Note: the PDK is modified. The flow below ran on IHP SG13G2 with a modified .lib file, in which the cells' delays, pin capacitances and power were randomly rescaled. The results are therefore not those of the original IHP SG13G2. The other PDK files (.lef, .gds, wire RC) are unchanged.

### src/rtl/alu_arb_pkg.sv
// alu_arb_pkg: shared widths and FSM state type for the ALU arbiter.
//   OPND_W - signed operand width
//   OP_W   - opcode width
//   RES_W  - ALU result width
//   NREQ   - number of requesters
//   CNT_W  - latency counter width (covers ALU_LAT-1 for ALU_LAT up to 4)
package alu_arb_pkg;

    localparam int unsigned OPND_W = 4;
    localparam int unsigned OP_W   = 2;
    localparam int unsigned RES_W  = 8;
    localparam int unsigned NREQ   = 2;
    localparam int unsigned CNT_W  = 2;

    typedef enum logic [1:0] {
        IDLE  = 2'd0,
        ISSUE = 2'd1,
        RESP  = 2'd2
    } state_e;

endpackage

### src/rtl/alu_arbiter_if.sv
// alu_arbiter_if: request, response and shared-ALU signals of the ALU arbiter.
//   REQ_VALID/REQ_READY - per-requester request handshake
//   REQ_A/REQ_B/REQ_OP  - packed per-requester operands and opcodes
//   RSP_VALID/RSP_READY - per-requester response handshake
//   RSP_OUT             - shared signed result
//   ALU_A/ALU_B/ALU_OP  - operands to the shared ALU; ALU_OUT - its result
//   BUSY/GRANT_ID       - status: not idle / owner of current transaction
// Modport slave is the arbiter; master is the requester/ALU side.
interface alu_arbiter_if;
    import alu_arb_pkg::*;

    logic [NREQ-1:0]        REQ_VALID;
    logic [NREQ-1:0]        REQ_READY;
    logic [NREQ*OPND_W-1:0] REQ_A;
    logic [NREQ*OPND_W-1:0] REQ_B;
    logic [NREQ*OP_W-1:0]   REQ_OP;
    logic [NREQ-1:0]        RSP_VALID;
    logic [NREQ-1:0]        RSP_READY;
    logic [RES_W-1:0]       RSP_OUT;
    logic [OPND_W-1:0]      ALU_A;
    logic [OPND_W-1:0]      ALU_B;
    logic [OP_W-1:0]        ALU_OP;
    logic [RES_W-1:0]       ALU_OUT;
    logic                   BUSY;
    logic                   GRANT_ID;

    modport slave (
        input  REQ_VALID, REQ_A, REQ_B, REQ_OP, RSP_READY, ALU_OUT,
        output REQ_READY, RSP_VALID, RSP_OUT, ALU_A, ALU_B, ALU_OP, BUSY, GRANT_ID
    );

    modport master (
        output REQ_VALID, REQ_A, REQ_B, REQ_OP, RSP_READY, ALU_OUT,
        input  REQ_READY, RSP_VALID, RSP_OUT, ALU_A, ALU_B, ALU_OP, BUSY, GRANT_ID
    );

endinterface

### src/rtl/rr_arb2.sv
// rr_arb2: two-way round-robin grant logic (combinational).
//   valid     - request bits of the two requesters
//   last      - index of the requester served last
//   enable    - grant allowed this cycle
//   gnt_id    - index of the winner
//   gnt_valid - a winner exists and grant is enabled
// Tying last to 1 turns this into fixed priority for requester 0.
module rr_arb2 (
    input  logic [1:0] valid,
    input  logic       last,
    input  logic       enable,
    output logic       gnt_id,
    output logic       gnt_valid
);

    always_comb begin
        gnt_valid = enable & (|valid);
        unique case (valid)
            2'b10:   gnt_id = 1'b1;
            2'b11:   gnt_id = ~last;
            default: gnt_id = 1'b0;
        endcase
    end

endmodule

### src/rtl/alu_arbiter.sv
// alu_arbiter: shares one ALU between two requesters.
//   CLK - clock; RST - synchronous active-low reset
//   bus - alu_arbiter_if.slave: request/response handshakes, shared ALU port, status
// Parameter ALU_LAT (1..4): edges from operands presented to ALU_OUT valid.
// Macro ALU_ARB_FIXED_PRIO_EN: requester 0 always wins contention (no pointer).
module alu_arbiter
    import alu_arb_pkg::*;
#(
    parameter int unsigned ALU_LAT = 1
) (
    input logic          CLK,
    input logic          RST,
    alu_arbiter_if.slave bus
);

    state_e             state_q, state_d;
    logic [CNT_W-1:0]   cnt_q;
    logic               launch_q;
    logic               gid_q;
    logic [OPND_W-1:0]  opa_q, opb_q;
    logic [OP_W-1:0]    op_q;
    logic [RES_W-1:0]   rsp_q;
    logic               last;
    logic               gnt_id, gnt_valid;
    logic               issue_done, rsp_done;

    // Reset gates the grant so REQ_READY stays low on a reset edge.
    rr_arb2 u_arb (
        .valid     (bus.REQ_VALID),
        .last      (last),
        .enable    ((state_q == IDLE) && RST),
        .gnt_id    (gnt_id),
        .gnt_valid (gnt_valid)
    );

`ifdef ALU_ARB_FIXED_PRIO_EN
    assign last = 1'b1;
`else
    logic last_q;
    always_ff @(posedge CLK) begin
        if (!RST)          last_q <= 1'b1;
        else if (gnt_valid) last_q <= gnt_id;
    end
    assign last = last_q;
`endif

    // First ISSUE cycle launches operands into the registered ALU; the counter
    // then runs ALU_LAT-1..0 so ALU_OUT is sampled ALU_LAT+1 edges after accept.
    assign issue_done = (state_q == ISSUE) && launch_q && (cnt_q == '0);
    assign rsp_done   = (state_q == RESP) && bus.RSP_READY[gid_q];

    always_ff @(posedge CLK) begin
        if (!RST) state_q <= IDLE;
        else      state_q <= state_d;
    end

    always_comb begin
        state_d = state_q;
        unique case (state_q)
            IDLE:    if (gnt_valid)  state_d = ISSUE;
            ISSUE:   if (issue_done) state_d = RESP;
            RESP:    if (rsp_done)   state_d = IDLE;
            default:                 state_d = IDLE;
        endcase
    end

    always_ff @(posedge CLK) begin
        if (!RST) begin
            cnt_q    <= '0;
            launch_q <= 1'b0;
            gid_q    <= 1'b0;
            opa_q    <= '0;
            opb_q    <= '0;
            op_q     <= '0;
            rsp_q    <= '0;
        end else if (gnt_valid) begin
            cnt_q    <= CNT_W'(ALU_LAT - 1);
            launch_q <= 1'b0;
            gid_q    <= gnt_id;
            opa_q    <= gnt_id ? bus.REQ_A[7:4]  : bus.REQ_A[3:0];
            opb_q    <= gnt_id ? bus.REQ_B[7:4]  : bus.REQ_B[3:0];
            op_q     <= gnt_id ? bus.REQ_OP[3:2] : bus.REQ_OP[1:0];
        end else if (state_q == ISSUE) begin
            if (!launch_q)          launch_q <= 1'b1;
            else if (cnt_q != '0)   cnt_q    <= cnt_q - 2'd1;
            if (issue_done)         rsp_q    <= bus.ALU_OUT;
        end
    end

    always_comb begin
        bus.REQ_READY = gnt_valid ? (2'b01 << gnt_id) : 2'b00;
        bus.RSP_VALID = (state_q == RESP) ? (2'b01 << gid_q) : 2'b00;
        bus.RSP_OUT   = rsp_q;
        bus.BUSY      = (state_q != IDLE);
        bus.GRANT_ID  = gid_q;
        bus.ALU_A     = '0;
        bus.ALU_B     = '0;
        bus.ALU_OP    = '0;
        if (state_q == ISSUE) begin
            bus.ALU_A  = opa_q;
            bus.ALU_B  = opb_q;
            bus.ALU_OP = op_q;
        end
    end

endmodule

### src/flat_wrapper.sv
// flat-port wrapper written by rule: the top's interface ports become plain ports
module alu_arbiter_flat import alu_arb_pkg::*;
#(
    parameter int unsigned ALU_LAT = 1
)
  (CLK, RST, bus_REQ_VALID, bus_REQ_A, bus_REQ_B, bus_REQ_OP, bus_RSP_READY, bus_ALU_OUT, bus_REQ_READY, bus_RSP_VALID, bus_RSP_OUT, bus_ALU_A, bus_ALU_B, bus_ALU_OP, bus_BUSY, bus_GRANT_ID);
  alu_arbiter_if bus_i ();
  input logic CLK;
  input logic RST;
  input wire logic [$bits(bus_i.REQ_VALID)-1:0] bus_REQ_VALID;
  input wire logic [$bits(bus_i.REQ_A)-1:0] bus_REQ_A;
  input wire logic [$bits(bus_i.REQ_B)-1:0] bus_REQ_B;
  input wire logic [$bits(bus_i.REQ_OP)-1:0] bus_REQ_OP;
  input wire logic [$bits(bus_i.RSP_READY)-1:0] bus_RSP_READY;
  input wire logic [$bits(bus_i.ALU_OUT)-1:0] bus_ALU_OUT;
  output wire logic [$bits(bus_i.REQ_READY)-1:0] bus_REQ_READY;
  output wire logic [$bits(bus_i.RSP_VALID)-1:0] bus_RSP_VALID;
  output wire logic [$bits(bus_i.RSP_OUT)-1:0] bus_RSP_OUT;
  output wire logic [$bits(bus_i.ALU_A)-1:0] bus_ALU_A;
  output wire logic [$bits(bus_i.ALU_B)-1:0] bus_ALU_B;
  output wire logic [$bits(bus_i.ALU_OP)-1:0] bus_ALU_OP;
  output wire logic [$bits(bus_i.BUSY)-1:0] bus_BUSY;
  output wire logic [$bits(bus_i.GRANT_ID)-1:0] bus_GRANT_ID;
  assign bus_i.REQ_VALID = bus_REQ_VALID;
  assign bus_i.REQ_A = bus_REQ_A;
  assign bus_i.REQ_B = bus_REQ_B;
  assign bus_i.REQ_OP = bus_REQ_OP;
  assign bus_i.RSP_READY = bus_RSP_READY;
  assign bus_i.ALU_OUT = bus_ALU_OUT;
  assign bus_REQ_READY = bus_i.REQ_READY;
  assign bus_RSP_VALID = bus_i.RSP_VALID;
  assign bus_RSP_OUT = bus_i.RSP_OUT;
  assign bus_ALU_A = bus_i.ALU_A;
  assign bus_ALU_B = bus_i.ALU_B;
  assign bus_ALU_OP = bus_i.ALU_OP;
  assign bus_BUSY = bus_i.BUSY;
  assign bus_GRANT_ID = bus_i.GRANT_ID;
  alu_arbiter #(.ALU_LAT(ALU_LAT)) u_core (.CLK(CLK), .RST(RST), .bus(bus_i));
endmodule
### config.mk
export PLATFORM = ihp-sg13g2
export DESIGN_NAME = alu_arbiter_flat
export DESIGN_NICKNAME = d
export VERILOG_FILES = /design/src/rtl/alu_arb_pkg.sv /design/src/rtl/alu_arbiter_if.sv /design/src/rtl/rr_arb2.sv /design/src/rtl/alu_arbiter.sv /design/src/flat_wrapper.sv
export SDC_FILE = /design/constraint.sdc
export NUM_CORES = 1
export LEC_CHECK = 0
export ABC_CLOCK_PERIOD_IN_PS = 5900
export BUFFER_PORTS_ARGS = -buffer_cell sg13g2_buf_2
export CAP_MARGIN = 20
export CELL_PAD_IN_SITES_DETAIL_PLACEMENT = 1
export CELL_PAD_IN_SITES_GLOBAL_PLACEMENT = 1
export CORE_MARGIN = 20
export CORE_UTILIZATION = 41
export CTS_CLUSTER_SIZE = 5
export DETAILED_ROUTE_END_ITERATION = 7
export LIB_FILES = /design/modified/sg13g2_stdcell_typ_1p20V_25C.lib
export PLACE_DENSITY = 0.93
export SETUP_SLACK_MARGIN = 0.5
export SYNTH_ARGS = -nofsm -noshare
export SYNTH_HDL_FRONTEND = slang
export SYNTH_HIERARCHICAL = 1
export SYNTH_SLANG_ARGS = --single-unit
### constraint.sdc
create_clock -name CLK -period 5.9 [get_ports CLK]
set_clock_uncertainty 0.2 [all_clocks]
set_input_delay 1.77 -clock CLK [delete_from_list [all_inputs] [get_ports CLK]]
set_output_delay 1.77 -clock CLK [all_outputs]
set_load 0.02 [all_outputs]
### ihp-sg13g2_excerpts/config.mk
# From ihp-sg13g2/config.mk (excerpt)
# A value set with ?= is a default, which the design's own settings replace.
export DONT_USE_CELLS += \
sg13g2_lgcp_1 \
sg13g2_sighold \
sg13g2_slgcp_1 \
sg13g2_dfrbp_2
export IO_PLACER_V ?= Metal2
export IO_PLACER_H ?= Metal3
export MIN_ROUTING_LAYER    ?= Metal2
export MAX_ROUTING_LAYER    ?= Metal5
### ihp-sg13g2_excerpts/tech.lef
# From ihp-sg13g2/lef/sg13g2_tech.lef (excerpt)
LAYER Metal2
  TYPE ROUTING ;
  DIRECTION VERTICAL ;
  PITCH 0.48 ;
  WIDTH 0.20 ;
END Metal2
LAYER Metal3
  TYPE ROUTING ;
  DIRECTION HORIZONTAL ;
  PITCH 0.42 ;
  WIDTH 0.20 ;
END Metal3
LAYER Metal4
  TYPE ROUTING ;
  DIRECTION VERTICAL ;
  PITCH 0.48 ;
  WIDTH 0.20 ;
END Metal4
LAYER Metal5
  TYPE ROUTING ;
  DIRECTION HORIZONTAL ;
  PITCH 0.42 ;
  WIDTH 0.20 ;
END Metal5
# From ihp-sg13g2/lef/sg13g2_stdcell.lef (excerpt)
SITE CoreSite
  CLASS CORE ;
  SIZE 0.48 BY 3.78 ;
END CoreSite
### ihp-sg13g2_excerpts/setRC.tcl
# From ihp-sg13g2/setRC.tcl (excerpt)
# Resistance in kohm and capacitance in pF, per um of wire. Final timing uses extracted values instead.
set_layer_rc -layer Metal2 -resistance 2.53519E-03 -capacitance 1.69121E-04
set_layer_rc -layer Metal3 -resistance 1.54329E-03 -capacitance 1.82832E-04
set_layer_rc -layer Metal4 -resistance 6.31424E-04 -capacitance 1.66454E-04
set_layer_rc -layer Metal5 -resistance 6.84051E-04 -capacitance 8.57431E-05
set_wire_rc -signal -resistance 2.07259E-03 -capacitance 1.73072E-04
set_wire_rc -clock -resistance 2.48603E-03 -capacitance 1.44812E-04
### ihp-sg13g2_excerpts/modified/cells.lib
/* modified .lib (not the original values) */
/* An excerpt, not the whole library; the values are the modified ones that the flow read. Cells:
   for some kinds of gate, the type with the most total area after synthesis of run 1. Some cells of
   the worst setup path after synthesis of run 1 are included. Delay tables are given for some arcs
   of that path, cut to the rows and columns near its slews and loads. Where several tables fit an
   arc's edges, the slowest sets its delay; tables that set no delay on this path are left out. The
   other tables are samples, cut to their first index points. Other cells, attributes and tables are
   omitted. */
/* /design/modified/sg13g2_stdcell_typ_1p20V_25C.lib (modified) */
library (sg13g2_stdcell_typ_1p20V_25C) {
  delay_model : table_lookup;
  capacitive_load_unit (1,pf);
  leakage_power_unit : "1pW";
  time_unit : "1ns";
  voltage_unit : "1V";
  input_threshold_pct_fall : 50;
  input_threshold_pct_rise : 50;
  nom_voltage : 1.2;
  output_threshold_pct_fall : 50;
  output_threshold_pct_rise : 50;
  slew_lower_threshold_pct_fall : 20;
  slew_lower_threshold_pct_rise : 20;
  slew_upper_threshold_pct_fall : 80;
  slew_upper_threshold_pct_rise : 80;
  power_lut_template (POWER_7x7ds1) {
    variable_1 : input_transition_time;
    variable_2 : total_output_net_capacitance;
  }
  lu_table_template (TIMING_DELAY_7x7ds1) {
    variable_1 : input_net_transition;
    variable_2 : total_output_net_capacitance;
  }
  power_lut_template (passive_POWER_7x1ds1) {
    variable_1 : input_transition_time;
  }
  cell (sg13g2_a21oi_1) {
    area : 9.072;
    cell_leakage_power : 90.4368;
    pin (Y) {
      direction : "output";
      function : "!((A1*A2)+B1)";
      max_capacitance : 0.3;
      timing () {
        related_pin : "A1";
        timing_sense : negative_unate;
        timing_type : combinational;
        cell_rise (TIMING_DELAY_7x7ds1) {
          index_1 ("0.0186, 0.0966, 0.174");
          index_2 ("0.001, 0.0234");
          values ( \
            "0.0455029, 0.173342", \
            "0.0704684, 0.204827", \
            "0.0841345, 0.231298" \
          );
        }
      }
    }
    pin (A1) {
      direction : "input";
      capacitance : 0.00328517;
    }
    pin (A2) {
      direction : "input";
      capacitance : 0.00332394;
    }
    pin (B1) {
      direction : "input";
      capacitance : 0.00313734;
    }
  }
  cell (sg13g2_and2_1) {
    area : 9.072;
    cell_leakage_power : 64.6767;
    pin (X) {
      direction : "output";
      function : "(A*B)";
      max_capacitance : 0.3;
      timing () {
        related_pin : "A";
        timing_sense : positive_unate;
        timing_type : combinational;
        cell_rise (TIMING_DELAY_7x7ds1) {
          index_1 ("0.0186, 0.0966");
          index_2 ("0.001, 0.0234, 0.039");
          values ( \
            "0.078894, 0.160748, 0.212754", \
            "0.1172, 0.200212, 0.252128" \
          );
        }
      }
      internal_power () {
        related_pin : "B";
        rise_power (POWER_7x7ds1) {
          index_1 ("0.0186, 0.0966");
          index_2 ("0.001, 0.0234");
          values ( \
            "0.0117605, 0.0123662", \
            "0.0113895, 0.0119317" \
          );
        }
      }
    }
    pin (A) {
      direction : "input";
      capacitance : 0.00300022;
    }
    pin (B) {
      direction : "input";
      capacitance : 0.00299262;
    }
  }
  cell (sg13g2_buf_1) {
    area : 7.2576;
    cell_leakage_power : 60.6744;
    pin (X) {
      direction : "output";
      function : "A";
      max_capacitance : 0.3;
      timing () {
        related_pin : "A";
        timing_sense : positive_unate;
        timing_type : combinational;
        cell_rise (TIMING_DELAY_7x7ds1) {
          index_1 ("0.0186, 0.0966");
          index_2 ("0.0234, 0.039, 0.0648");
          values ( \
            "0.116468, 0.16048, 0.233127", \
            "0.15072, 0.194804, 0.267337" \
          );
        }
      }
    }
    pin (A) {
      direction : "input";
      capacitance : 0.00282924;
    }
  }
  cell (sg13g2_dfrbpq_1) {
    area : 48.9888;
    cell_leakage_power : 311.415;
    pin (Q) {
      direction : "output";
      function : "IQ";
      max_capacitance : 0.3;
      timing () {
        related_pin : "CLK";
        timing_sense : non_unate;
        timing_type : rising_edge;
        cell_rise (TIMING_DELAY_7x7ds1) {
          index_1 ("0.0186, 0.0966");
          index_2 ("0.001, 0.0234");
          values ( \
            "0.164128, 0.232634", \
            "0.203577, 0.272687" \
          );
        }
      }
    }
    pin (CLK) {
      direction : "input";
      capacitance : 0.00390525;
      internal_power () {
        rise_power (passive_POWER_7x1ds1) {
          index_1 ("0.0186, 0.0966");
          values ( \
            "0.0130352, 0.0125794" \
          );
        }
      }
    }
    pin (D) {
      direction : "input";
      capacitance : 0.00200166;
    }
    pin (RESET_B) {
      direction : "input";
      capacitance : 0.00717219;
    }
    ff (IQ,IQN) {
      clear : "RESET_B'";
      clocked_on : "CLK";
      next_state : "D";
    }
  }
  cell (sg13g2_inv_1) {
    area : 5.4432;
    cell_leakage_power : 57.3329;
    pin (Y) {
      direction : "output";
      function : "!(A)";
      max_capacitance : 0.3;
      timing () {
        related_pin : "A";
        timing_sense : negative_unate;
        timing_type : combinational;
        cell_rise (TIMING_DELAY_7x7ds1) {
          index_1 ("0.0186, 0.0966");
          index_2 ("0.001, 0.0234");
          values ( \
            "0.0318753, 0.13159", \
            "0.0617418, 0.197437" \
          );
        }
      }
    }
    pin (A) {
      direction : "input";
      capacitance : 0.00364166;
    }
  }
  cell (sg13g2_mux2_1) {
    area : 18.144;
    cell_leakage_power : 128.096;
    pin (X) {
      direction : "output";
      function : "(!S*A0)+(S*A1)";
      max_capacitance : 0.3;
      timing () {
        related_pin : "A0";
        timing_sense : positive_unate;
        timing_type : combinational;
        cell_rise (TIMING_DELAY_7x7ds1) {
          index_1 ("0.0186, 0.0966, 0.174");
          index_2 ("0.001, 0.0234, 0.039");
          values ( \
            "0.0832059, 0.157582, 0.204333", \
            "0.120608, 0.195335, 0.242187", \
            "0.14606, 0.221728, 0.26873" \
          );
        }
      }
      internal_power () {
        related_pin : "S";
        rise_power (POWER_7x7ds1) {
          index_1 ("0.0186, 0.0966");
          index_2 ("0.001, 0.0234");
          values ( \
            "0.0131613, 0.0137132", \
            "0.0130289, 0.0135528" \
          );
        }
      }
    }
    pin (A0) {
      direction : "input";
      capacitance : 0.00272494;
    }
    pin (A1) {
      direction : "input";
      capacitance : 0.00282692;
    }
    pin (S) {
      direction : "input";
      capacitance : 0.0049493;
    }
  }
  cell (sg13g2_nand2b_1) {
    area : 9.072;
    cell_leakage_power : 57.8781;
    pin (Y) {
      direction : "output";
      function : "!(!A_N*B)";
      max_capacitance : 0.3;
      timing () {
        related_pin : "B";
        timing_sense : negative_unate;
        timing_type : combinational;
        cell_fall (TIMING_DELAY_7x7ds1) {
          index_1 ("0.0966, 0.174");
          index_2 ("0.001, 0.0234");
          values ( \
            "0.0709562, 0.194841", \
            "0.087494, 0.230644" \
          );
        }
      }
    }
    pin (A_N) {
      direction : "input";
      capacitance : 0.003296;
    }
    pin (B) {
      direction : "input";
      capacitance : 0.00444729;
    }
  }
  cell (sg13g2_nor2_1) {
    area : 7.2576;
    pin (Y) {
      direction : "output";
      function : "!(A+B)";
      max_capacitance : 0.3;
      timing () {
        related_pin : "B";
        timing_sense : negative_unate;
        timing_type : combinational;
        cell_rise (TIMING_DELAY_7x7ds1) {
          index_1 ("0.0186, 0.0966");
          index_2 ("0.001, 0.0234");
          values ( \
            "0.0598999, 0.283724", \
            "0.0985579, 0.343388" \
          );
        }
      }
    }
    pin (A) {
      direction : "input";
      capacitance : 0.00316231;
    }
    pin (B) {
      direction : "input";
      capacitance : 0.00303582;
    }
  }
  cell (sg13g2_nor2b_1) {
    area : 9.072;
    cell_leakage_power : 110.719;
    pin (Y) {
      direction : "output";
      function : "!(A+!B_N)";
      max_capacitance : 0.3;
      timing () {
        related_pin : "B_N";
        timing_sense : positive_unate;
        timing_type : combinational;
        cell_rise (TIMING_DELAY_7x7ds1) {
          index_1 ("0.0186, 0.0966, 0.174");
          index_2 ("0.001, 0.0234, 0.039");
          values ( \
            "0.121495, 0.343406, 0.49516", \
            "0.178175, 0.400505, 0.552725", \
            "0.214611, 0.437247, 0.589411" \
          );
        }
      }
    }
    pin (A) {
      direction : "input";
      capacitance : 0.00304042;
    }
    pin (B_N) {
      direction : "input";
      capacitance : 0.00235657;
    }
  }
  cell (sg13g2_o21ai_1) {
    area : 9.072;
    cell_leakage_power : 56.988;
    pin (Y) {
      direction : "output";
      function : "!((A1+A2)*B1)";
      max_capacitance : 0.3;
      timing () {
        related_pin : "B1";
        timing_sense : negative_unate;
        timing_type : combinational;
        when : "(!A1 * A2)";
        cell_fall (TIMING_DELAY_7x7ds1) {
          index_1 ("0.0186, 0.0966, 0.174, 0.3294");
          index_2 ("0.001, 0.0234, 0.039");
          values ( \
            "0.0329751, 0.135455, 0.20486", \
            "0.0554242, 0.178097, 0.248547", \
            "0.067345, 0.214551, 0.289779", \
            "0.0825968, 0.270762, 0.358857" \
          );
        }
      }
    }
    pin (A1) {
      direction : "input";
      capacitance : 0.00428187;
    }
    pin (A2) {
      direction : "input";
      capacitance : 0.00424256;
    }
    pin (B1) {
      direction : "input";
      capacitance : 0.00407623;
    }
  }
  cell (sg13g2_or2_2) {
    area : 10.8864;
    cell_leakage_power : 168.119;
    pin (X) {
      direction : "output";
      function : "(A+B)";
      max_capacitance : 0.6;
      timing () {
        related_pin : "A";
        timing_sense : positive_unate;
        timing_type : combinational;
        cell_rise (TIMING_DELAY_7x7ds1) {
          index_1 ("0.0186, 0.0966");
          index_2 ("0.001, 0.0468");
          values ( \
            "0.0632485, 0.131278", \
            "0.102716, 0.171475" \
          );
        }
      }
    }
    pin (A) {
      direction : "input";
      capacitance : 0.00331572;
    }
    pin (B) {
      direction : "input";
      capacitance : 0.0030829;
    }
  }
  cell (sg13g2_tiehi) {
    area : 7.2576;
    cell_leakage_power : 27.8717;
    pin (L_HI) {
      direction : "output";
      function : "1";
    }
  }
}
# results with the modified .lib
# [Use of the excerpt's cells after synthesis of run 1]
[synth_cells_by_type] cell="dfrbpq_1" n=25 total_area_um2=1224.7
[synth_cells_by_type] cell="mux2_1" n=18 total_area_um2=326.6
[synth_cells_by_type] cell="and2_1" n=27 total_area_um2=244.9
[synth_cells_by_type] cell="a21oi_1" n=17 total_area_um2=154.2
[synth_cells_by_type] cell="nor2b_1" n=15 total_area_um2=136.1
[synth_cells_by_type] cell="nor2_1" n=11 total_area_um2=79.8
[synth_cells_by_type] cell="nand2b_1" n=7 total_area_um2=63.5
[synth_cells_by_type] cell="buf_1" n=7 total_area_um2=50.8
[synth_cells_by_type] cell="inv_1" n=5 total_area_um2=27.2
[synth_cells_by_type] cell="o21ai_1" n=3 total_area_um2=27.2
[synth_cells_by_type] cell="or2_2" n=1 total_area_um2=10.9
[synth_cells_by_type] cell="tiehi" n=1 total_area_um2=7.3
[synth_cells_by_type] cell="types not in the excerpt (6)" n=10 total_area_um2=112.5
[synth_cells_by_type] cell="all cells" n=147 total_area_um2=2465.8

# [Worst setup path after synthesis of run 1, arc by arc]
# Ideal clock, no wire load.
[synth_path_start] path_kind="in2out" input_arrival_ns=1.7700
[synth_path_arcs] cell="buf_1" arc="A -> X" edge_in_out="rise -> rise" in_slew_ns=0.0000 fanout=10 load_cap_pF=0.0364 arc_delay_ns=0.1449 t_out_ns=1.9149
[synth_path_arcs] cell="nand2b_1" arc="B -> Y" edge_in_out="rise -> fall" in_slew_ns=0.1575 fanout=2 load_cap_pF=0.0060 arc_delay_ns=0.1151 t_out_ns=2.0301
[synth_path_arcs] cell="nor2_1" arc="B -> Y" edge_in_out="fall -> rise" in_slew_ns=0.0740 fanout=1 load_cap_pF=0.0042 arc_delay_ns=0.1213 t_out_ns=2.1514
[synth_path_arcs] cell="o21ai_1" arc="B1 -> Y" edge_in_out="rise -> fall" in_slew_ns=0.1071 fanout=1 load_cap_pF=0.0036 arc_delay_ns=0.0715 t_out_ns=2.2229
[synth_path_arcs] cell="inv_1" arc="A -> Y" edge_in_out="fall -> rise" in_slew_ns=0.0531 fanout=1 load_cap_pF=0.0033 arc_delay_ns=0.0571 t_out_ns=2.2800
[synth_path_arcs] cell="buf_2" arc="A -> X" edge_in_out="rise -> rise" in_slew_ns=0.0448 fanout=10 load_cap_pF=0.0335 arc_delay_ns=0.1198 t_out_ns=2.3998
[synth_path_arcs] cell="buf_1" arc="A -> X" edge_in_out="rise -> rise" in_slew_ns=0.0794 fanout=10 load_cap_pF=0.0332 arc_delay_ns=0.1708 t_out_ns=2.5706
[synth_path_arcs] cell="nor2b_1" arc="B_N -> Y" edge_in_out="rise -> rise" in_slew_ns=0.1448 fanout=1 load_cap_pF=0.0200 arc_delay_ns=0.3896 t_out_ns=2.9602
[synth_path_end] arrival_time_ns=2.9602 required_ns=3.9300 setup_slack_ns=0.9698

# results with the modified .lib
==> summary.txt, run 1 <==
Worst setup path
  • CP Max Fanout: 8
  • Setup slack, reg-to-reg: around 3.6 ns
  • RR Startpoint: u_core/state_q[1]
  • Worst path arrival time: about 2.9 ns
  • Crit end category: output pin
  • Critical-path top delay cell: buf_1
  • Crit-path cells: buf_2 > nand2b_1 > nor2_1 > o21ai_1 > inv_1 > buf_1 > nand2_1 > inv_1 > buf_2
  • Startpoint class of the critical path: input pin
  • Crit. Startpoint: RST
  • CP max stage delay: roughly 0.20 ns
  • Type of the worst setup path: input pin to output pin
  • Critical Path RT: around 4 ns

Final layout
  • Ant diodes: 0
  • Share of layout cells above drive strength 1: a little over a quarter
  • FF+latch area: roughly 1200 um2
  • Fill cells: 400
  • Multi-input gate area: 1150 um2
  • Nets: 271
  • Synth-to-Final Area Change: 32.2%

STA
  • Highest clock rate: a little over 200 MHz
  • Max-slew violations: 0
  • Final worst slack: about 1.1 ns
  • Endpoints failing hold: 0
  • Post-route minimum period: approximately 4.8 ns
  • Max-fanout violation count: 0
  • Sum of negative setup slack: 0 ns
  • Setup violations, final: 0
  • Period utilization: between 80% and 90%
  • RSZ-0062 raised after global routing: false
  • Slew @ Worst Pin: 0.870 ns
  • Slew margin rel.: between 60% and 70%

Power
  • Pwr Density: between 100 and 150 nW/um2
  • Sw frac: approximately 17%
  • Clk pwr share: a little over a fifth
  • Cell Int Power: roughly 0.00036 W
  • Maximum VDD drop: roughly 0.0011 V
  • Sequential share of power: 65.2%
  • Leakage Power: between 60 and 70 nW
  • Logic pwr share: 13.2%
  • Switching pwr: about 0.000073 W

GRT
  • Largest net degree at the start of global routing: 9
  • Vias in the first global route: 1,245
  • All-Layer GR Usage: around 5.5%
  • GR Overflow Total: 0
  • Initial antenna violation count: 0
  • First-pass GRT wire length: ~8400 um

Clock network
  • H-tree depth: 2
  • PostCTS Resize Cnt: 0
  • Num CTS Buffers: 5
  • Clk sink count: 25
  • Clock latency on the worst-skew pair: roughly 0.20 ns
  • CTS tree: done
  • Clk slew on worst S/H paths: 0.05 ns
  • Hold-fix buffers, CTS: 0
  • Setup bufs post-CTS: 0
  • Longest Clk Path Bufs: 2
  • Root Driver: buf_4

Synth
  • Mapped Cells: about 150
  • Synth Area per Inst: roughly 17 um2
  • Post-synth cell types: 18
  • Mapped cell area: around 2500 um2
  • Top_reg_cell synth: dfrbpq_1
  • Yosys reg bits: 25
  • Seq/Total Area, Yosys: roughly 50%
  • YS warnings: 5

Place
  • Gpl congestion: 0.572
  • Post-place setup slack: between 1 and 1.5 ns
  • IO buf count: between 50 and 60
  • Detailed Place HPWL: about 4600 um

Drt
  • Per-cell routed wire length: between 20 and 25 um
  • Post-DR vias/cell: about 4.8
  • WL final: about 5500 um
  • Via count: ~1,100
  • Drt drc: 0
  • Router iterations before antenna repair: 4
  • Drt first-iter violations: 41
  • Antenna Nets Post-Route: 0

Floorplanning
  • Die Height: 118 um
  • Initial core utilization: between 40% and 50%
  • I/O pin count: 58
  • Die area: about 14,000 um2
  • Die X: 118 um
  • Well Taps: 0
  • Rows: 19
  • Core area: around 5600 um2

Job
  • Max_cap viols: 0

Run status
  • Status: finished, final reports clean

Min path
  • Worst Hold Class: flip-flop to flip-flop
  • Hold path start: u_core/cnt_q[0]
worst paths after layout:
| path | to | cells after the start |
|---|---|---|
| max | bus_REQ_READY[1] | 9 |
| min | u_core/cnt_q[0] | 2 |
| max reg2reg | u_core/bus.RSP_OUT[5] | 7 |
| min reg2reg | u_core/cnt_q[0] | 2 |
cells in the final DEF, fill, tap and decap left out, types with 3 or more instances in the layout:
cell / n
a21oi_1: 17
and2_1: 27
buf_1: 10
buf_2: 57
buf_4: 5
dfrbpq_1: 25
inv_1: 8
mux2_1: 18
nand2b_1: 7
nand3_1: 3
nor2_1: 11
nor2b_1: 15
o21ai_1: 3
tiehi: 25
synthesized netlist by cell type (2+ instances only):
| cell | number | area share, % |
|---|---|---|
| buf_1 | 7 | 2.1 |
| o21ai_1 | 3 | 1.1 |
| nand2_1 | 2 | 0.59 |
| a21oi_1 | 17 | 6.3 |
| mux2_1 | 18 | 13 |
| nand2b_1 | 7 | 2.6 |
| nand3b_1 | 2 | 1.0 |
| inv_1 | 5 | 1.1 |
| nor2b_1 | 15 | 5.5 |
| dfrbpq_1 | 25 | 50 |
| nand3_1 | 3 | 1.1 |
| and2_1 | 27 | 9.9 |
| nor2_1 | 11 | 3.2 |
power groups by stage:
stage	sequential (W)	clock [W]	combinational, W
after floorplan	0.000287	0	0.0000367
after global routing	0.000284	0.000102	0.0000625
after CTS	0.000283	0.0000962	0.0000576
final	0.000283	0.0000941	0.0000573
after global placement	0.000288	0	0.0000560
after detailed placement	0.000288	0	0.0000575
critical path: cells and delay by family:
family / cells / cell delay [ns]
compound gates: 1 / 0.08
buf+inv: 5 / 0.62
simple gates: 3 / 0.40
cell type report:
cell class | count | area share [%]
sequential | 25 | 37.6
multi-input combinational | 108 | 35.2
timing repair buffer | 67 | 18.1
tie | 25 | 5.57
clock buffer | 5 | 2.23
inverter | 5 | 0.835
clock inverter | 3 | 0.501
sequential cells by signal (all words and copies together) (netlist names):
| signal | flops |
|---|---|
| u_core/bus.RSP_OUT | 8 |
| u_core/opa_q | 4 |
| u_core/bus.GRANT_ID | 1 |
| u_core/op_q | 2 |
| u_core/opb_q | 4 |
| u_core/last | 1 |
| u_core/cnt_q | 2 |
| u_core/state_q | 2 |
| u_core/launch_q | 1 |
stage by stage:
step	area (um2)	hold WS, ns	instances	total power [W]	utilization, %
floorplan	2640	0.115	171	0.000324	-
global placement	3170	0.132	230	0.000344	57.1
detailed placement	3170	0.145	230	0.000345	57.1
CTS	3260	0.161	238	0.000437	58.7
global route	3260	0.199	238	0.000448	58.7
finish	3260	0.157	238	0.000435	58.7
metal layers:
layer   vias up  track usage (%)  part of all wire, %  wire length [um]
Metal1      653                -                    -                 -
Metal2      492             14.6                   60              3250
Metal3        4             8.32                   40              2190
Metal4        0                0                0.092                 5
Metal5        -                0                    0                 0
cell families after synthesis:
logic type,count (synthesis),synth area share (%)
AND/OR/NAND/NOR,70,25.9
flip-flops,25,49.7
other,1,0.294
multiplexers,18,13.2
AO/OA/AOI/OAI,20,7.36
buffers and inverters,13,3.53
Power figures use the tool's default switching activity.
==> run 2, diff against run 1 <==
--- a/config.mk
+++ b/config.mk
@@ -5,17 +5,17 @@
 export SDC_FILE = /design/constraint.sdc
 export NUM_CORES = 1
 export LEC_CHECK = 0
-export ABC_CLOCK_PERIOD_IN_PS = 5900
+export ABC_CLOCK_PERIOD_IN_PS = 4600
 export BUFFER_PORTS_ARGS = -buffer_cell sg13g2_buf_2
 export CAP_MARGIN = 20
 export CELL_PAD_IN_SITES_DETAIL_PLACEMENT = 1
 export CELL_PAD_IN_SITES_GLOBAL_PLACEMENT = 1
 export CORE_MARGIN = 20
-export CORE_UTILIZATION = 41
+export CORE_UTILIZATION = 38
 export CTS_CLUSTER_SIZE = 5
 export DETAILED_ROUTE_END_ITERATION = 7
 export LIB_FILES = /design/modified/sg13g2_stdcell_typ_1p20V_25C.lib
-export PLACE_DENSITY = 0.93
+export PLACE_DENSITY = 0.87
 export SETUP_SLACK_MARGIN = 0.5
 export SYNTH_ARGS = -nofsm -noshare
 export SYNTH_HDL_FRONTEND = slang
==> constraint.sdc (replaced) <==
create_clock -name CLK -period 4.6 [get_ports CLK]
set_clock_uncertainty 0.2 [all_clocks]
set_input_delay 1.38 -clock CLK [delete_from_list [all_inputs] [get_ports CLK]]
set_output_delay 1.38 -clock CLK [all_outputs]
set_load 0.02 [all_outputs]
# results with the modified .lib
==> run 2 against run 1 <==
  * Flip-flop and latch count unchanged
  * Worst setup slack got worse by 0.41 ns
  * Largest cell class unchanged
  * Sequential power increased by 28%
  * Worst hold slack got worse by 0.0064 ns
  * Via count decreased by 2.3%
  * Critical endpoint is now bus_REQ_READY[0]
==> summary.txt, run 2 (synthesis gave the netlist of run 1 again) <==
Run status
  • Status: finished, final reports clean

Drt
  • WL Metal4: 6 um
  • WL final: 5420 um
  • Via count: roughly 1,100
  • Per-cell routed wire length: approximately 23 um
  • Metal3 routed WL: around 2400 um
  • Antenna Nets Post-Route: 0
  • Router iterations before antenna repair: 4
  • Post-DR vias/cell: roughly 4.8
  • Max Used Layer: Metal4
  • Metal2 wire length: ~3000 um
  • Drt first-iter violations: between 70 and 80
  • Drt drc: 0

Worst setup path
  • Setup slack, reg-to-reg: 2.44 ns
  • Critical Path RT: around 3 ns
  • Crit path capture: bus_REQ_READY[0]
  • Worst r2r path cells: 6
  • Critical-path top delay cell: nor2b_2
  • Worst path arrival time: ~2.4 ns
  • RR Startpoint: u_core/state_q[1]
  • Crit-path cells: buf_2 > nand2b_1 > nor2_1 > o21ai_1 > inv_2 > nor2b_2 > buf_2
  • Type of the worst setup path: input pin to output pin
  • Crit path max-delay family: simple AND/OR/NAND/NOR gates
  • R2R Path End: u_core/bus.RSP_OUT[0]
  • CP max stage delay: between 0.2 and 0.25 ns
  • Crit. Startpoint: RST
  • CP Max Fanout: 8
  • Crit end category: output pin
  • Crit-path most repeated cell: buf_2
  • Worst Path Buf+Inv: 3
  • CP Depth: 7
  • Startpoint class of the critical path: input pin

STA
  • RSZ-0062 raised after global routing: false
  • Slew margin rel.: 66.0%
  • Slew @ Worst Pin: 0.853 ns
  • Post-route minimum period: about 3.9 ns
  • Max-slew violations: 0
  • Max-fanout violation count: 0
  • Setup violations, final: 0
  • Endpoints failing hold: 0
  • Sum of negative setup slack: 0 ns
  • Period utilization: between 80% and 90%
  • Highest clock rate: around 250 MHz

Floorplanning
  • I/O pin count: between 50 and 60
  • Die Height: 121 um
  • Die area: ~15,000 um2
  • Well Taps: 0
  • Core area: between 6000 and 7000 um2
  • Die X: 121 um
  • Initial core utilization: about two fifths
  • Rows: 20

Clock network
  • Hold-fix buffers, CTS: 0
  • Num CTS Buffers: 5
  • Clock latency on the worst-skew pair: ~0.21 ns
  • Root Driver: buf_4
  • Setup bufs post-CTS: 0
  • Clk sink count: 25
  • H-tree depth: 2
  • Clk slew on worst S/H paths: approximately 0.05 ns
  • CTS tree: done
  • Longest Clk Path Bufs: 2

Job
  • Max_cap viols: 0

Power
  • Pwr Density: around 170 nW/um2
  • Leakage Power: 84.5 nW
  • Clk pwr share: 22.3%
  • Sequential share of power: 64.7%
  • Maximum VDD drop: about 0.0013 V
  • Switching pwr: approximately 0.0001 W
  • Cell Int Power: 0.000463 W
  • Logic pwr share: between 10% and 20%
  • Sw frac: between 10% and 20%

Final layout
  • Max FFs per register: 8
  • Ant diodes: 0
  • Nets: ~270
  • Share of layout cells above drive strength 1: 28.8%
  • Fill cells: roughly 440
  • Most frequent cells in the layout: 57 x buf_2, 27 x and2_1, 25 x dfrbpq_1, 25 x tiehi, 18 x mux2_1
  • Design area: ~3300 um2
  • Synth-to-Final Area Change: 31.9%
  • Commonest non-fill, non-tap cell in the layout: buf_2

GRT
  • Vias in the first global route: approximately 1,200
  • All-Layer GR Usage: 5.41%
  • First-pass GRT wire length: 8190 um
  • Initial antenna violation count: 0
  • GR Overflow Total: 0
  • Largest net degree at the start of global routing: 9

Place
  • Cell Area, Placed: 3160 um2
  • IO buf count: 57
  • Detailed Place HPWL: around 4500 um
  • Gpl congestion: 0.546

Min path
  • Worst Hold Class: flip-flop to flip-flop
## run 2: changes by cell type in the layout (fill, tap and decap cells not counted), sizes merged
cell | before | now
buf | 72 | 70
## run 2: stage by stage
step	utilization (%)	power [W]	hold WS (ns)	cells	setup slack, ns
final	53.7	0.000561	0.150	236	0.651
after global routing	53.7	0.000578	0.175	236	0.561
after CTS	53.6	0.000565	0.156	236	0.538
after detailed placement	52.1	0.000441	0.141	228	0.541
after global placement	52.1	0.000441	0.135	228	0.583
after floorplan	-	0.000416	0.115	171	0.504
## run 2: worst min-delay path by stage
stage                    startpoint               to  slack (ns)  cells past startpoint
global placement    u_core/cnt_q[0]  u_core/cnt_q[0]        0.14                      2
floorplan           u_core/cnt_q[0]  u_core/cnt_q[0]        0.12                      2
global route        u_core/cnt_q[0]  u_core/cnt_q[0]        0.17                      2
CTS                 u_core/cnt_q[0]  u_core/cnt_q[0]        0.16                      2
finish              u_core/cnt_q[0]  u_core/cnt_q[0]        0.15                      2
detailed placement  u_core/cnt_q[0]  u_core/cnt_q[0]        0.14                      2
## run 2: power by group through the flow
| stage | Clock, W | Sequential (W) | Combinational, W |
|---|---|---|---|
| 2_1_floorplan | 0 | 0.000368 | 0.0000475 |
| 3_3_place_gp | 0 | 0.000369 | 0.0000718 |
| 3_5_place_dp | 0 | 0.000369 | 0.0000728 |
| 4_1_cts | 0.000130 | 0.000363 | 0.0000730 |
| 5_1_grt | 0.000136 | 0.000363 | 0.0000798 |
| 6_report | 0.000125 | 0.000363 | 0.0000729 |
## run 2: what timing repair did
item                                    4_1_cts  5_1_grt
endpoints found under the hold margin         0        0
gates resized for setup                       0        2
endpoints found under the setup margin        0        2
## run 2: worst min-delay path, delay by kind of cell, from the launching register on
kind | cells | cell delay, ns
AO/OA/AOI/OAI | 2 | 0.11
flip-flops | 1 | 0.21
## run 2: metal layers
layer,vias to the layer above,GRT usage [%]
Metal3,4,8.49
Metal5,-,0
Metal4,0,0
Metal2,467,13.8
Metal1,651,-
## run 2: layout make-up
type / instances / area [um2] / area share, %
tie cells: 25 / 181 / 5.58
clock inverters: 3 / 16.3 / 0.502
clock buffers: 5 / 72.6 / 2.23
inverters: 5 / 29.0 / 0.892
repair buffers: 65 / 575 / 17.7
flip-flops and latches: 25 / 1220 / 37.6
multi-input cells: 108 / 1150 / 35.5
==> run 3, diff against run 2 <==
--- a/config.mk
+++ b/config.mk
@@ -8,14 +8,12 @@
 export ABC_CLOCK_PERIOD_IN_PS = 4600
 export BUFFER_PORTS_ARGS = -buffer_cell sg13g2_buf_2
 export CAP_MARGIN = 20
-export CELL_PAD_IN_SITES_DETAIL_PLACEMENT = 1
-export CELL_PAD_IN_SITES_GLOBAL_PLACEMENT = 1
 export CORE_MARGIN = 20
-export CORE_UTILIZATION = 38
+export CORE_UTILIZATION = 50
 export CTS_CLUSTER_SIZE = 5
 export DETAILED_ROUTE_END_ITERATION = 7
 export LIB_FILES = /design/modified/sg13g2_stdcell_typ_1p20V_25C.lib
-export PLACE_DENSITY = 0.87
+export PLACE_DENSITY = 0.88
 export SETUP_SLACK_MARGIN = 0.5
 export SYNTH_ARGS = -nofsm -noshare
 export SYNTH_HDL_FRONTEND = slang
# results with the modified .lib
==> run 3 against run 2 <==
  * Total power is 0.45% lower
  * Critical path depth is 1 higher
  * Worst hold slack better by 0.0091 ns
  * Clock-buffer cell count stayed put
  * Via count is 4.1% higher
  * Worst setup slack worse by 0.0082 ns
==> summary.txt, run 3 (synthesis gave the netlist of run 1 again) <==
Run status
  • Status: finished, final reports clean

Floorplanning
  • Initial core utilization: a little under three fifths
  • I/O pin count: between 50 and 60
  • Die area: 12,100 um2
  • Die X: between 100 and 150 um
  • Die Height: between 100 and 150 um
  • Core area: between 4000 and 5000 um2
  • Rows: 17
  • Well Taps: 0

Worst setup path
  • Critical Path RT: 3.02 ns
  • Crit path max-delay family: buffers and inverters
  • Crit-path cells: buf_2 > nand2b_1 > nor2_1 > o21ai_1 > inv_1 > nand2_1 > inv_1 > buf_2
  • CP Max Fanout: 8
  • Critical-path top delay cell: nor2_1
  • CP max stage delay: approximately 0.16 ns
  • Startpoint class of the critical path: input pin
  • Worst path arrival time: roughly 2.4 ns
  • Type of the worst setup path: input pin to output pin
  • Crit end category: output pin
  • Worst Path Buf+Inv: 4

Final layout
  • Share of layout cells above drive strength 1: approximately 28%
  • Commonest non-fill, non-tap cell in the layout: buf_2
  • Nets: approximately 270
  • Synth-to-Final Area Change: 32.6%
  • Fill cells: ~220
  • Max FFs per register: 8
  • FF+latch area: roughly 1200 um2
  • Multi-input gate area: 1150 um2
  • Ant diodes: 0
  • Most frequent cells in the layout: 57 x buf_2, 27 x and2_1, 25 x dfrbpq_1, 25 x tiehi, 18 x mux2_1

STA
  • Max-fanout violation count: 0
  • Slew @ Worst Pin: a little under 0.5 ns
  • Post-route minimum period: between 3 and 4 ns
  • Highest clock rate: ~250 MHz
  • Sum of negative setup slack: 0 ns
  • Endpoints failing hold: 0
  • Slew margin rel.: 80.4%
  • RSZ-0062 raised after global routing: false
  • Period utilization: a little under nine tenths
  • Setup violations, final: 0
  • Max-slew violations: 0

Drt
  • Post-DR vias/cell: 4.89
  • Via count: around 1,200
  • Antenna Nets Post-Route: 0
  • Metal2 wire length: ~2700 um
  • Drt first-iter violations: 35
  • WL Metal4: roughly 52 um
  • Per-cell routed wire length: about 21 um
  • Metal3 routed WL: ~2200 um
  • Drt drc: 0
  • WL final: between 4000 and 5000 um
  • Router iterations before antenna repair: 4

Min path
  • Worst Hold Class: flip-flop to flip-flop

GRT
  • GR Overflow Total: 0
  • First-pass GRT wire length: between 7000 and 8000 um
  • Initial antenna violation count: 0
  • All-Layer GR Usage: between 5 and 6%
  • Vias in the first global route: roughly 1,300
  • Largest net degree at the start of global routing: 9

Power
  • Sequential share of power: about two thirds
  • Pwr Density: around 170 nW/um2
  • Sw frac: approximately 17%
  • Leakage Power: between 40 and 50 nW
  • Switching pwr: between 0.00009 and 0.0001 W
  • Clk pwr share: between 20 and 25%
  • Cell Int Power: ~0.00046 W
  • Maximum VDD drop: 0.00110 V
  • Logic pwr share: between 10% and 20%
  • Total power: 0.000558 W

Clock network
  • Clock latency on the worst-skew pair: between 0.2 and 0.25 ns
  • CTS tree: done
  • Longest Clk Path Bufs: 2
  • Num CTS Buffers: 5
  • PostCTS Resize Cnt: 0
  • Hold-fix buffers, CTS: 0
  • H-tree depth: 2
  • Clk sink count: 25
  • Setup bufs post-CTS: 0
  • Root Driver: buf_4
  • Clk slew on worst S/H paths: around 0.050 ns

Job
  • Max_cap viols: 0

Place
  • Gpl congestion: 0.561
  • Detailed Place HPWL: 4190 um
  • IO buf count: 57
[run 3: worst reg2reg max path: cells and delay by family, from the launching register on]
family / cells / stage delay [ns]
AND/OR/NAND/NOR: 3 / 0.72
buffers and inverters: 3 / 0.58
flip-flops: 1 / 0.25
multiplexers: 1 / 0.21
AO/OA/AOI/OAI: 1 / 0.08
[run 3: path summary, 6_finish.rpt]
| check | start | to | slack (ns) | cells past startpoint |
|---|---|---|---|---|
| hold reg to reg | u_core/cnt_q[0] | u_core/cnt_q[0] | 0.16 | 2 |
| setup reg to reg | u_core/state_q[1] | u_core/bus.RSP_OUT[5] | 2.43 | 8 |
| hold / removal | u_core/cnt_q[0] | u_core/cnt_q[0] | 0.16 | 2 |
| setup / recovery | RST | bus_REQ_READY[1] | 0.64 | 8 |
[run 3: cell type report]
cell class                      instances  area share [%]
Sequential cell                        25            37.5
Multi-Input combinational cell        108            35.2
Inverter                                5           0.832
Clock inverter                          3           0.499
Timing Repair Buffer                   68            18.3
Tie cell                               25            5.55
Clock buffer                            5            2.22
[run 3: power by group through the flow]
stage          clock (W)  sequential [W]  combinational (W)
3_5_place_dp           0        0.000369          0.0000729
6_report        0.000122        0.000363          0.0000733
2_1_floorplan          0        0.000368          0.0000475
3_3_place_gp           0        0.000368          0.0000718
5_1_grt         0.000134        0.000363          0.0000802
4_1_cts         0.000124        0.000363          0.0000732
[run 3: layer usage]
| metal | up-vias | track usage [%] | part of all wire, % |
|---|---|---|---|
| Metal2 | 499 | 14.9 | 54 |
| Metal5 | - | 0 | 0 |
| Metal1 | 656 | - | - |
| Metal4 | 0 | 0 | 1.0 |
| Metal3 | 13 | 9.74 | 45 |
[run 3: per-stage QoR]
stage / std cells / hold slack (ns) / cell area, um2 / setup slack, ns / util, %
after global placement: 231 / 0.136 / 3180 / 0.744 / 71.1
after detailed placement: 231 / 0.145 / 3180 / 0.661 / 71.1
final: 239 / 0.159 / 3270 / 0.643 / 73.1
after global routing: 239 / 0.189 / 3270 / 0.516 / 73.1
after floorplan: 171 / 0.115 / 2640 / 0.504 / -
after CTS: 239 / 0.159 / 3270 / 0.659 / 73.1
